Note: the PDK is modified. The flow below ran on ASAP7 with modified .lib files, in which the cells' delays, pin capacitances and power were randomly rescaled. The results are therefore not those of the original ASAP7. The other PDK files (.lef, .gds, wire RC) are unchanged.

File: config.mk
export PLATFORM = asap7
export DESIGN_NAME = reg_write_scoreboard
export DESIGN_NICKNAME = d
export VERILOG_FILES = /design/src/rtl/reg_write_scoreboard.sv
export SDC_FILE = /design/constraint.sdc
export NUM_CORES = 1
export LEC_CHECK = 0
export ABC_AREA = 1
export ABC_CLOCK_PERIOD_IN_PS = 518
export BUFFER_PORTS_ARGS = -buffer_cell BUFx4_ASAP7_75t_R
export CAP_MARGIN = 30
export CORE_MARGIN = 1
export CORE_UTILIZATION = 26
export CORNER = TC
export DETAILED_ROUTE_END_ITERATION = 10
export SYNTH_ARGS = -nofsm -noshare
export SYNTH_HDL_FRONTEND = slang
export SYNTH_SLANG_ARGS = --single-unit
export TC_NLDM_LIB_FILES = /design/modified/asap7sc7p5t_AO_RVT_TT_nldm_211120.lib /design/modified/asap7sc7p5t_INVBUF_RVT_TT_nldm_220122.lib /design/modified/asap7sc7p5t_OA_RVT_TT_nldm_211120.lib /design/modified/asap7sc7p5t_SIMPLE_RVT_TT_nldm_211120.lib /design/modified/asap7sc7p5t_SEQ_RVT_TT_nldm_220123.lib
File: constraint.sdc
# times in ps, capacitances in fF
create_clock -name clk -period 518 [get_ports clk]
set_input_delay 103.6 -clock clk [delete_from_list [all_inputs] [get_ports clk]]
set_output_delay 103.6 -clock clk [all_outputs]
set_load 2 [all_outputs]
File: src/rtl/reg_write_scoreboard.sv
// rtl/reg_write_scoreboard.sv - GPR writer tracking for load-use stall and operand forwarding
// Three writer slots (EX, MEM, WB) shift every cycle; decode operands are matched against them.
module reg_write_scoreboard #(
  parameter int CNT_W = 16
) (
  input  logic             clk,
  input  logic             reset,
  input  logic             dValid,
  input  logic [31:0]      dInst,
  input  logic             dUseRs,
  input  logic             dUseRt,
  input  logic             dWrEn,
  input  logic [4:0]       dWrReg,
  input  logic             dIsLoad,
  input  logic             flush,
  output logic             stall,
  output logic [1:0]       fwdRs,
  output logic [1:0]       fwdRt,
  output logic [CNT_W-1:0] stallCount
);

  typedef struct packed {
    logic       valid;
    logic [4:0] rd;
    logic       is_load;
  } slot_t;

  slot_t ex_q, mem_q, wb_q;

  logic [4:0] rs, rt;
  logic       rs_ex, rs_mem, rs_wb;
  logic       rt_ex, rt_mem, rt_wb;
  logic       ex_load_en;
  logic       unused_inst_bits;

  assign rs = dInst[25:21];
  assign rt = dInst[20:16];
  assign unused_inst_bits = ^{dInst[31:26], dInst[15:0]};

  // Register 0 never matches, so reads of $0 always come from the regfile.
  function automatic logic slot_hit(input logic v, input logic use_op,
                                    input logic [4:0] r, input slot_t s);
    return v && use_op && (r != 5'd0) && s.valid && (s.rd == r);
  endfunction

  function automatic logic [1:0] fwd_sel(input logic e, input logic m, input logic w);
    if (e)      return 2'd1;
    else if (m) return 2'd2;
    else if (w) return 2'd3;
    else        return 2'd0;
  endfunction

  always_comb begin
    rs_ex  = slot_hit(dValid, dUseRs, rs, ex_q);
    rs_mem = slot_hit(dValid, dUseRs, rs, mem_q);
    rs_wb  = slot_hit(dValid, dUseRs, rs, wb_q);
    rt_ex  = slot_hit(dValid, dUseRt, rt, ex_q);
    rt_mem = slot_hit(dValid, dUseRt, rt, mem_q);
    rt_wb  = slot_hit(dValid, dUseRt, rt, wb_q);

    stall = (rs_ex || rt_ex) && ex_q.is_load && !flush;

    if (stall || !dValid) begin
      fwdRs = 2'd0;
      fwdRt = 2'd0;
    end else begin
      fwdRs = fwd_sel(rs_ex, rs_mem, rs_wb);
      fwdRt = fwd_sel(rt_ex, rt_mem, rt_wb);
    end

    ex_load_en = dValid && dWrEn && !stall && !flush && (dWrReg != 5'd0);
  end

  // A stalled or flushed decode inserts a bubble; the pipeline behind it keeps draining.
  always_ff @(posedge clk) begin
    if (reset) begin
      ex_q       <= '0;
      mem_q      <= '0;
      wb_q       <= '0;
      stallCount <= '0;
    end else begin
      wb_q  <= mem_q;
      mem_q <= ex_q;
      if (ex_load_en) begin
        ex_q <= '{valid: 1'b1, rd: dWrReg, is_load: dIsLoad};
      end else begin
        ex_q <= '0;
      end
      if (stall) begin
        stallCount <= stallCount + {{(CNT_W-1){1'b0}}, 1'b1};
      end
    end
  end

endmodule
File: asap7_excerpts/config.mk
# Excerpt of asap7/config.mk
# The design's config.mk overrides what is set with ?=.
export DONT_USE_CELLS          = *x1p*_ASAP7* *xp*_ASAP7*
export DONT_USE_CELLS          += SDF* ICG*
export MIN_ROUTING_LAYER       ?= M2
export MIN_CLK_ROUTING_LAYER   ?= M4
export MAX_ROUTING_LAYER       ?= M7
File: asap7_excerpts/tech.lef
# Excerpt of asap7/lef/asap7_tech_1x_201209.lef
LAYER M2
  TYPE ROUTING ;
  DIRECTION HORIZONTAL ;
  WIDTH 0.018 ;
  PITCH 0.045 0.036 ;
END M2
LAYER M3
  TYPE ROUTING ;
  DIRECTION VERTICAL ;
  PITCH 0.036 ;
  WIDTH 0.018 ;
END M3
LAYER M4
  TYPE ROUTING ;
  DIRECTION HORIZONTAL ;
  PITCH 0.048 ;
  WIDTH 0.024 ;
END M4
LAYER M5
  TYPE ROUTING ;
  DIRECTION VERTICAL ;
  PITCH 0.048 ;
  WIDTH 0.024 ;
END M5
LAYER M6
  TYPE ROUTING ;
  DIRECTION HORIZONTAL ;
  PITCH 0.064 ;
  WIDTH 0.032 ;
END M6
LAYER M7
  TYPE ROUTING ;
  DIRECTION VERTICAL ;
  PITCH 0.064 ;
  WIDTH 0.032 ;
  TYPE ROUTING ;
  DIRECTION VERTICAL ;
END M7
# Excerpt of asap7/lef/asap7sc7p5t_28_R_1x_220121a.lef
SITE asap7sc7p5t
  CLASS CORE ;
  SIZE 0.054 BY 0.270 ;
END asap7sc7p5t
File: asap7_excerpts/setRC.tcl
# Excerpt of asap7/setRC.tcl
# Resistance in kohm and capacitance in fF, per um of wire. Final timing uses extracted values instead.
set_layer_rc -layer M2 -resistance 4.62311E-02 -capacitance 1.84542E-01
set_layer_rc -layer M3 -resistance 3.63251E-02 -capacitance 1.53955E-01
set_layer_rc -layer M4 -resistance 2.03083E-02 -capacitance 1.89434E-01
set_layer_rc -layer M5 -resistance 1.93005E-02 -capacitance 1.71593E-01
set_layer_rc -layer M6 -resistance 1.18619E-02 -capacitance 1.76146E-01
set_layer_rc -layer M7 -resistance 1.25311E-02 -capacitance 1.47030E-01
set_wire_rc -signal -resistance 3.23151E-02 -capacitance 1.73323E-01
set_wire_rc -clock -resistance 5.13971E-02 -capacitance 1.44549E-01
File: asap7_excerpts/modified/cells.lib
/* Modified .lib (not the original ASAP7 values) */
/* Excerpt of the modified library that the flow read. It holds, for a selection of cell families,
   the type with the most instances after synthesis. Some cells of the worst setup path after
   synthesis are included. Delay tables are given for some arcs of that path, cut to the rows and
   columns near its slews and loads. Further tables are examples, with their first few index points
   only. All files have the units and conditions of the first. Everything else is left out. */
/* /design/modified/asap7sc7p5t_AO_RVT_TT_nldm_211120.lib (modified) */
library (asap7sc7p5t_AO_RVT_TT_nldm_211120) {
  delay_model : table_lookup;
  capacitive_load_unit (1,ff);
  leakage_power_unit : "1pW";
  time_unit : "1ps";
  voltage_unit : "1V";
  nom_voltage : 0.7;
  lu_table_template (delay_template_7x7_x1) {
    variable_1 : input_net_transition;
    variable_2 : total_output_net_capacitance;
  }
  cell (AO21x1_ASAP7_75t_R) {
    area : 0.08748;
    leakage_power () {
      value : 69.1598;
    }
    pin (Y) {
      direction : output;
      function : "(A1 * A2) + (B)";
      timing () {
        related_pin : "A1";
        timing_sense : positive_unate;
        timing_type : combinational;
        cell_rise (delay_template_7x7_x1) {
          index_1 ("5, 10, 20");
          index_2 ("0.72, 1.44, 2.88");
          values ( \
            "20.6991, 24.7617, 32.1441", \
            "22.0744, 26.1352, 33.5107", \
            "24.6009, 28.6659, 36.0565" \
          );
        }
      }
    }
    pin (A1) {
      direction : input;
      capacitance : 0.522663;
    }
    pin (A2) {
      direction : input;
      capacitance : 0.535819;
    }
    pin (B) {
      direction : input;
      capacitance : 0.536493;
    }
  }
}
/* /design/modified/asap7sc7p5t_INVBUF_RVT_TT_nldm_220122.lib (modified) */
library (asap7sc7p5t_INVBUF_RVT_TT_nldm_211120) {
  lu_table_template (delay_template_7x7_x1) {
    variable_1 : input_net_transition;
    variable_2 : total_output_net_capacitance;
  }
  cell (BUFx12f_ASAP7_75t_R) {
    area : 0.26244;
    pin (Y) {
      direction : output;
      function : "A";
      timing () {
        related_pin : "A";
        timing_sense : positive_unate;
        timing_type : combinational;
        cell_fall (delay_template_7x7_x1) {
          index_1 ("20, 40");
          index_2 ("5.76, 11.52, 23.04");
          values ( \
            "21.19, 23.5011, 27.3521", \
            "27.037, 29.4244, 33.3818" \
          );
        }
      }
    }
    pin (A) {
      direction : input;
      capacitance : 2.27259;
    }
  }
  cell (BUFx2_ASAP7_75t_R) {
    area : 0.0729;
    leakage_power () {
      value : 73.67;
    }
    pin (Y) {
      direction : output;
      function : "A";
    }
    pin (A) {
      direction : input;
      capacitance : 0.518251;
    }
  }
  cell (INVx1_ASAP7_75t_R) {
    area : 0.04374;
    leakage_power () {
      value : 27.6258;
    }
    pin (Y) {
      direction : output;
      function : "!A";
      timing () {
        related_pin : "A";
        timing_sense : negative_unate;
        timing_type : combinational;
        cell_rise (delay_template_7x7_x1) {
          index_1 ("5, 10");
          index_2 ("0.72, 1.44, 2.88");
          values ( \
            "7.11436, 10.1365, 16.0428", \
            "8.96034, 11.9644, 17.8323" \
          );
        }
      }
    }
    pin (A) {
      direction : input;
      capacitance : 0.613729;
    }
  }
}
/* /design/modified/asap7sc7p5t_OA_RVT_TT_nldm_211120.lib (modified) */
library (asap7sc7p5t_OA_RVT_TT_nldm_211120) {
  lu_table_template (delay_template_7x7_x1) {
    variable_1 : input_net_transition;
    variable_2 : total_output_net_capacitance;
  }
  cell (OAI21x1_ASAP7_75t_R) {
    area : 0.11664;
    leakage_power () {
      value : 74.2451;
    }
    pin (Y) {
      direction : output;
      function : "(!A1 * !A2) + (!B)";
      timing () {
        related_pin : "A1";
        timing_sense : negative_unate;
        timing_type : combinational;
        cell_rise (delay_template_7x7_x1) {
          index_1 ("10, 20");
          index_2 ("5.76, 11.52");
          values ( \
            "26.8347, 45.824", \
            "29.6407, 48.5466" \
          );
        }
      }
    }
    pin (A1) {
      direction : input;
      capacitance : 0.912168;
    }
    pin (A2) {
      direction : input;
      capacitance : 0.781048;
    }
    pin (B) {
      direction : input;
      capacitance : 1.02557;
    }
  }
}
/* /design/modified/asap7sc7p5t_SIMPLE_RVT_TT_nldm_211120.lib (modified) */
library (asap7sc7p5t_SIMPLE_RVT_TT_nldm_211120) {
  lu_table_template (delay_template_7x7_x1) {
    variable_1 : input_net_transition;
    variable_2 : total_output_net_capacitance;
  }
  power_lut_template (power_template_7x7_x1) {
    variable_1 : input_transition_time;
    variable_2 : total_output_net_capacitance;
  }
  cell (AND2x2_ASAP7_75t_R) {
    area : 0.08748;
    leakage_power () {
      value : 61.4123;
    }
    pin (Y) {
      direction : output;
      function : "(A * B)";
      timing () {
        related_pin : "A";
        timing_sense : positive_unate;
        timing_type : combinational;
        cell_rise (delay_template_7x7_x1) {
          index_1 ("5, 10");
          index_2 ("1.44, 2.88, 5.76");
          values ( \
            "25.5081, 30.2117, 38.3839", \
            "27.0981, 31.7876, 39.9913" \
          );
        }
      }
    }
    pin (A) {
      direction : input;
      capacitance : 0.41566;
    }
    pin (B) {
      direction : input;
      capacitance : 0.452637;
    }
  }
  cell (NAND2x1_ASAP7_75t_R) {
    area : 0.08748;
    leakage_power () {
      value : 57.4784;
    }
    pin (Y) {
      direction : output;
      function : "(!A) + (!B)";
    }
    pin (A) {
      direction : input;
      capacitance : 0.831754;
    }
    pin (B) {
      direction : input;
      capacitance : 0.831878;
    }
  }
  cell (NAND2x2_ASAP7_75t_R) {
    area : 0.1458;
    pin (Y) {
      direction : output;
      function : "(!A) + (!B)";
      timing () {
        related_pin : "B";
        timing_sense : negative_unate;
        timing_type : combinational;
        cell_fall (delay_template_7x7_x1) {
          index_1 ("40, 80");
          index_2 ("2.88, 5.76");
          values ( \
            "17.0663, 23.338", \
            "21.5632, 30.1308" \
          );
        }
      }
    }
    pin (A) {
      direction : input;
      capacitance : 1.61452;
    }
    pin (B) {
      direction : input;
      capacitance : 1.7132;
    }
  }
  cell (NOR2x1_ASAP7_75t_R) {
    area : 0.08748;
    leakage_power () {
      value : 28.722;
    }
    pin (Y) {
      direction : output;
      function : "(!A * !B)";
      internal_power () {
        related_pin : "B";
        rise_power (power_template_7x7_x1) {
          index_1 ("5, 10, 20");
          index_2 ("0.72, 1.44, 2.88");
          values ( \
            "0.19843, 0.202319, 0.205114", \
            "0.192139, 0.198123, 0.199783", \
            "0.18782, 0.191008, 0.194551" \
          );
        }
      }
    }
    pin (A) {
      direction : input;
      capacitance : 0.911238;
    }
    pin (B) {
      direction : input;
      capacitance : 0.925634;
    }
  }
  cell (NOR2x2_ASAP7_75t_R) {
    area : 0.1458;
    pin (Y) {
      direction : output;
      function : "(!A * !B)";
      timing () {
        related_pin : "A";
        timing_sense : negative_unate;
        timing_type : combinational;
        cell_rise (delay_template_7x7_x1) {
          index_1 ("10, 20");
          index_2 ("1.44, 2.88");
          values ( \
            "8.52688, 10.7961", \
            "10.3813, 12.9159" \
          );
        }
      }
    }
    pin (A) {
      direction : input;
      capacitance : 1.75702;
    }
    pin (B) {
      direction : input;
      capacitance : 1.86626;
    }
  }
  cell (OR3x1_ASAP7_75t_R) {
    area : 0.08748;
    leakage_power () {
      value : 62.2355;
    }
    pin (Y) {
      direction : output;
      function : "(A) + (B) + (C)";
      timing () {
        related_pin : "C";
        timing_sense : positive_unate;
        timing_type : combinational;
        cell_fall (delay_template_7x7_x1) {
          index_1 ("5, 10");
          index_2 ("0.72, 1.44");
          values ( \
            "26.0034, 29.3282", \
            "27.0388, 30.3838" \
          );
        }
      }
    }
    pin (A) {
      direction : input;
      capacitance : 0.461377;
    }
    pin (B) {
      direction : input;
      capacitance : 0.431388;
    }
    pin (C) {
      direction : input;
      capacitance : 0.431611;
    }
  }
  cell (XNOR2x2_ASAP7_75t_R) {
    area : 0.16038;
    leakage_power () {
      value : 120.634;
    }
    pin (Y) {
      direction : output;
      function : "(A * B) + (!A * !B)";
      timing () {
        related_pin : "A";
        timing_sense : positive_unate;
        timing_type : combinational;
        when : "B";
        cell_rise (delay_template_7x7_x1) {
          index_1 ("5, 10, 20");
          index_2 ("1.44, 2.88");
          values ( \
            "22.791, 26.6373", \
            "23.9926, 27.8385", \
            "26.3324, 30.1655" \
          );
        }
      }
      internal_power () {
        related_pin : "B";
        when : "!A";
        rise_power (power_template_7x7_x1) {
          index_1 ("5, 10");
          index_2 ("1.44, 2.88");
          values ( \
            "0.357474, 0.363196", \
            "0.354584, 0.360069" \
          );
        }
      }
    }
    pin (A) {
      direction : input;
      capacitance : 0.826757;
    }
    pin (B) {
      direction : input;
      capacitance : 0.799296;
    }
  }
}
/* /design/modified/asap7sc7p5t_SEQ_RVT_TT_nldm_220123.lib (modified) */
library (asap7sc7p5t_SEQ_RVT_TT_nldm_220123) {
  lu_table_template (delay_template_7x7) {
    variable_1 : input_net_transition;
    variable_2 : total_output_net_capacitance;
  }
  power_lut_template (passive_power_template_7x1) {
    variable_1 : input_transition_time;
  }
  cell (DFFHQNx1_ASAP7_75t_R) {
    area : 0.2916;
    leakage_power () {
      value : 137.842;
    }
    pin (QN) {
      direction : output;
      function : "IQN";
      timing () {
        related_pin : "CLK";
        timing_sense : non_unate;
        timing_type : rising_edge;
        cell_rise (delay_template_7x7) {
          index_1 ("5, 10, 20");
          index_2 ("0.72, 1.44, 2.88");
          values ( \
            "58.607, 64.6981, 74.6186", \
            "60.7641, 66.8621, 76.7848", \
            "64.837, 70.9368, 80.8582" \
          );
        }
      }
    }
    pin (CLK) {
      direction : input;
      capacitance : 0.394031;
      internal_power () {
        when : "(!D * !QN)";
        fall_power (passive_power_template_7x1) {
          index_1 ("5, 10");
          values ( \
            "0.350041, 0.347947" \
          );
        }
      }
    }
    pin (D) {
      direction : input;
      capacitance : 0.463822;
    }
    ff (IQN,IQNN) {
      clocked_on : "CLK";
      next_state : "!D";
    }
  }
}
The following results are with the modified .lib, not the original.
# Word-level counts from Yosys, hierarchy flattened
# Index checks and enable logic that the tools add are counted.
word_totals:
  in_bits: 45
  ff_bits: 35
  word_cells: 56
  out_inout_bits: 21
op_classes:
  eq_ne: 6
  add_sub_neg: 1
  bitwise: 1
  n_reduce_logical: 31
  mux: 9
op_table:
  columns: ["op", "count"]
  rows:
  - ["$eq A5 B5 Y1", 6]
  - ["$logic_and A1 B1 Y1", 22]
  - ["$add A16 B1 Y16 const B", 1]
  - ["$mux W2", 8]
  - ["$reduce_bool A5 Y1", 3]
  - ["$mux W7", 1]
  - ["$logic_not A1 Y1", 3]
  - ["$logic_or A1 B1 Y1", 2]
  - ["$reduce_or A2 Y1", 1]
  - ["$not A1 Y1", 1]

# Longest topological paths before layout
logic_depth:
  depth_word: 13
  mapped_depth: 11
  mapped_depth_nobuf: 10

# Least setup slack after synthesis
# No wires, ideal clock.
synth_timing:
  kind: "input port to output port"
  start: "input dInst[25]"
  end: "output fwdRs[0]"
  cell_stages: 7
  t_arrival_ps: 272.5
  t_required_ps: 414.4
  setup_slack_ps: 141.9
  path_buffers: 1
  cell_sequence: "OR3x1 -> OAI21x1 -> NOR3x2 -> OAI21x1 -> NAND2x2 -> BUFx12f -> NOR2x2"
synth_via:
  elab_chain_len: 9
  word_cells_on_any_way: 19
  cone_classes: "eq/ne: 3; mux: 4; reduce/logical: 12"
synth_rtl:
  columns: ["element", "line", "source"]
  rows:
  - ["from (decl)", "9", "input logic [31:0] dInst,"]
  - ["branches (longest 8 deep; another with $reduce_bool A5 Y1)", null, null]
  - ["$mux W2 (*)", "63", "if (stall || !dValid) begin"]
  - ["to (decl)", "17", "output logic [1:0] fwdRs,"]
# Mark *: on every way between the ends.

# Worst setup path after layout
layout_timing:
  start: "register ex_q[5] (netlist name)"
  end: "output stall"
layout_via:
  elab_chain_len: 5
  word_cells_on_any_way: 7
  cone_classes: "eq/ne: 2; reduce/logical: 5"
layout_rtl:
  columns: ["element", "line", "source"]
  rows:
  - ["from (decl)", "28", "slot_t ex_q, mem_q, wb_q;"]
  - ["from (signal assigned)", "85", "ex_q <= '{valid: 1'b1, rd: dWrReg, is_load: dIsLoad};"]
  - ["$eq A5 B5 Y1", "43", "return v && use_op && (r != 5'd0) && s.valid && (s.rd == r);"]
  - ["$logic_and A1 B1 Y1", "43", null]
  - ["$logic_or A1 B1 Y1 (*)", "61", "stall = (rs_ex || rt_ex) && ex_q.is_load && !flush;"]
  - ["$logic_and A1 B1 Y1 (*) (2 in series)", "61", null]
  - ["to (decl)", "16", "output logic stall,"]
# Mark *: on every way between the ends. The rest lies on a longest branch, timed or not.

# Cells and area after synthesis, for the excerpt's cell types
synth_cell_usage:
  columns: ["cell", "count", "area_um2"]
  rows:
  - ["NOR2x1", 74, 6.474]
  - ["INVx1", 39, 1.706]
  - ["DFFHQNx1", 35, 10.206]
  - ["NOR2x2", 32, 4.666]
  - ["XNOR2x2", 18, 2.887]
  - ["NAND2x1", 14, 1.225]
  - ["OR3x1", 11, 0.962]
  - ["OAI21x1", 8, 0.933]
  - ["NAND2x2", 4, 0.583]
  - ["AND2x2", 4, 0.350]
  - ["BUFx2", 4, 0.292]
  - ["BUFx12f", 2, 0.525]
  - ["AO21x1", 1, 0.087]
  - ["other types (9)", 43, 7.305]
  - ["all cells", 289, 38.200]

# Cell delays on the worst setup path before layout
# No wires, ideal clock.
synth_launch:
  kind: "input port to output port"
  port_arrival_ps: 103.6
synth_path_arcs:
  columns: ["cell", "arc", "edges", "input_slew_ps", "fanout", "load_fF", "arc_delay_ps"]
  rows:
  - ["OR3x1", "C -> Y", "fall -> fall", 0.0, 1, 0.78, 25.2]
  - ["OAI21x1", "A2 -> Y", "fall -> rise", 11.6, 3, 3.82, 20.6]
  - ["NOR3x2", "B -> Y", "rise -> fall", 34.2, 4, 3.34, 18.2]
  - ["OAI21x1", "A1 -> Y", "fall -> rise", 18.6, 9, 9.84, 42.6]
  - ["NAND2x2", "B -> Y", "rise -> fall", 77.1, 2, 3.18, 22.1]
  - ["BUFx12f", "A -> Y", "fall -> fall", 27.1, 10, 21.63, 29.0]
  - ["NOR2x2", "A -> Y", "fall -> rise", 18.6, 1, 2.00, 11.1]
synth_capture:
  t_arrival_ps: 272.5
  t_required_ps: 414.4
  setup_slack_ps: 141.9

The following results are with the modified .lib, not the original.
==> qor.log <==
[run_status] outcome complete, no violations
[die] placement row count 44
[detailed_routing] Vias 2194
[setup_path] stage delay of the slowest cell on the critical path 85 ps
[sta] peak clock frequency supported by timing 2430 MHz
[global_routing] total global routing track utilization 0.0427
[detailed_routing] Routed WL per cell 1.48 um
[logic_synthesis] share of Yosys cell area claimed by the top area cell type 0.267
[detailed_routing] post-detailed-routing wire length 626 um
[finish] most common cell after layout, fill and taps aside NOR2x1_ASAP7_75t_R
[logic_synthesis] post-synthesis sequential area ratio 0.267
[sta] Setup Skew 2.90 ps
[sta] final setup violation count 0
[power_and_ir_drop] peak supply drop 0.847 mV
[placement] area of placed instances 44.4 sq um
[detailed_routing] number of DRC violations after detailed-routing iteration 0 34
[die] die area 199 sq um
[setup_path] Critical Path End Type output pin
[logic_synthesis] distinct cell type count after synthesis 22
[clocking] clock latency of the later-clocked register in the worst-skew pair 54 ps
[clocking] post-CTS sizing 0
[global_routing] maximum number of pins on one net before global-route repair 29
[logic_synthesis] Mapped Nets 334
[power_and_ir_drop] total power density per cell area 2420 mW/mm^2
[finish] fin util 0.316
[global_routing] remaining global-route overflow 0
[logic_synthesis] number of storage elements in the synthesis netlist 35
[detailed_routing] final antenna-violating net count 0
[setup_path] type of the setup path with the least slack reg -> out
[detailed_routing] DRC violations left 0
[detailed_routing] number of iterations in the first detailed-routing pass 3
[run] reported max-cap violation count 0
[finish] final net count 379
[clocking] number of H-tree levels 2
[detailed_routing] number of vias per cell after detailed routing 5.19
[sta] period utilization 0.795
[setup_path] CP startpoint kind flip-flop
[logic_synthesis] Synth Cell Area 38.2 sq um
[setup_path] Crit path max-delay family flip-flops
[logic_synthesis] cells after synthesis 289
[setup_path] list of cells traversed by the critical path XNOR2x2 > NOR2x2 > NAND2x2 > NOR3x2 > NOR2x1 > NOR2x2 > BUFx4
[finish] number of diodes added for antenna fixing 0
[die] die boundary width 14.1 um
[logic_synthesis] synth top area cells DFFHQNx1_ASAP7_75t_R (27%), NOR2x1_ASAP7_75t_R (17%), NOR2x2_ASAP7_75t_R (12%)
[logic_synthesis] yosys warns 1
[die] Die Height 14.1 um
[clocking] register clock-pin slew on the reported worst setup and hold paths 22 ps
[global_routing] wire length of the first global-routing pass 1060 um
[clocking] number of buffers on the longest clock path 2
[finish] Final Non-Filler Cells 423
[finish] area added between synthesis and finish 18.2%
[global_routing] GR Layer Usage M4 0.0136
[setup_path] Worst Path Required 414 ps
[global_routing] M2 demand-to-capacity share in global routing 0.102
[placement] Buffers on Ports 43
[power_and_ir_drop] leakage component of the power 19.2 nW
[global_routing] vias in the first global route 2296
[global_routing] M3 usage 0.0744
[clocking] CTS tree built
[setup_path] highest fanout seen on the critical path 15
[sta] Worst Hold Margin 69.7 ps
[logic_synthesis] Yosys top cell by area DFFHQNx1_ASAP7_75t_R
[setup_path] most frequent cell on the critical path NOR2x2_ASAP7_75t_R
[clocking] hold buffer count at cts 0
[sta] fin crit period 412 ps
[sta] number of max-slew violations in the final report 0
[sta] number of endpoints with negative hold slack in the final report 0
[finish] fraction of layout cells with a size suffix above 1 0.418
[die] # IOs 66
[setup_path] library cell contributing the largest single delay on the critical path DFFHQNx1_ASAP7_75t_R
[finish] fin area 45.2 sq um
[clocking] Clock Sink Count 35
[die] starting density of the core 0.267
[sta] slew at the pin closest to its max-slew limit 174 ps
[logic_synthesis] syn avg cell area 0.132 sq um
[sta] unrepaired setup endpoints after global routing false
[placement] detailed placement HPWL 510 um
[die] core area 143 sq um
[finish] leading cell types in the layout, fill and taps excluded NOR2x1_ASAP7_75t_R (74), BUFx4_ASAP7_75t_R (48), INVx1_ASAP7_75t_R (39)
[setup_path] Worst Path Buf+Inv 1
[global_routing] GRT Max-Usage Layer M2
[clocking] clock tree root driver cell BUFx4_ASAP7_75t_R
[clocking] buffers inserted during post-CTS setup optimization 0
[placement] placed cell count 415
[clocking] number of buffers created by CTS 5
[sta] Fin Setup TNS 0 ps
[setup_path] CP arrival 308 ps
[sta] relative max-transition margin 0.457
[setup_path] register-to-register setup slack 218 ps
[min_path] worst hold path class reg -> reg
[placement] weighted congestion at the end of routability-driven global placement 0.515
[through the flow]
step                      power [W]  setup slack [ps]
after global placement    0.0000705               124
after CTS                  0.000111               100
after global routing       0.000115              89.4
final                      0.000109               106
after detailed placement  0.0000706               123
after floorplan           0.0000650               142
[path summary, 6_finish.rpt]
check                from             to  depth (start not counted)
setup / recovery  ex_q[5]          stall                          7
hold / removal    ex_q[6]       mem_q[6]                          1
setup reg to reg  ex_q[1]  stallCount[0]                          8
hold reg to reg   ex_q[6]       mem_q[6]                          1
[Yosys cell counts, drive strengths merged]
cell      n
AND2      4
OR3      11
AO21      1
AND4      1
OR4       2
NOR3     15
XNOR2    21
DFFHQN   35
OA21      4
NOR2    106
INV      41
XOR2     15
BUF       7
OAI21     8
NAND2    18
[cell families after synthesis]
group | share of synthesized area
AO/OA/AOI/OAI | 0.0374
XOR/XNOR | 0.152
buffers and inverters | 0.0714
AND/OR/NAND/NOR | 0.472
flip-flops | 0.267
[where the power goes]
group	switching (W)	internal (W)
clock	0.0000271	0.0000138
combinational	0.0000107	0.00000806
sequential	0.000000598	0.0000490
total	0.0000384	0.0000708
[state kept, by name, summed over array words and instances, names as in the netlist]
signal / count
stallCount: 16
ex_q: 7
mem_q: 6
wb_q: 6
[final cells by class]
class                           instances  area [sq um]
Timing Repair Buffer                   45          4.56
Clock inverter                          3         0.219
Inverter                               41          1.82
Sequential cell                        35          10.2
Fill cell                             681          97.9
Tap cell                               88          2.57
Multi-Input combinational cell        206          25.3
Clock buffer                            5         0.510
[metal layers]
layer  vias up  wire length (um)
M2        1160               277
M4          27                38
M3          66               278
M7           -                 0
M6           0                 0
M1         941                 -
M5           0                32
Note: power is estimated with default switching activity, not from simulation.
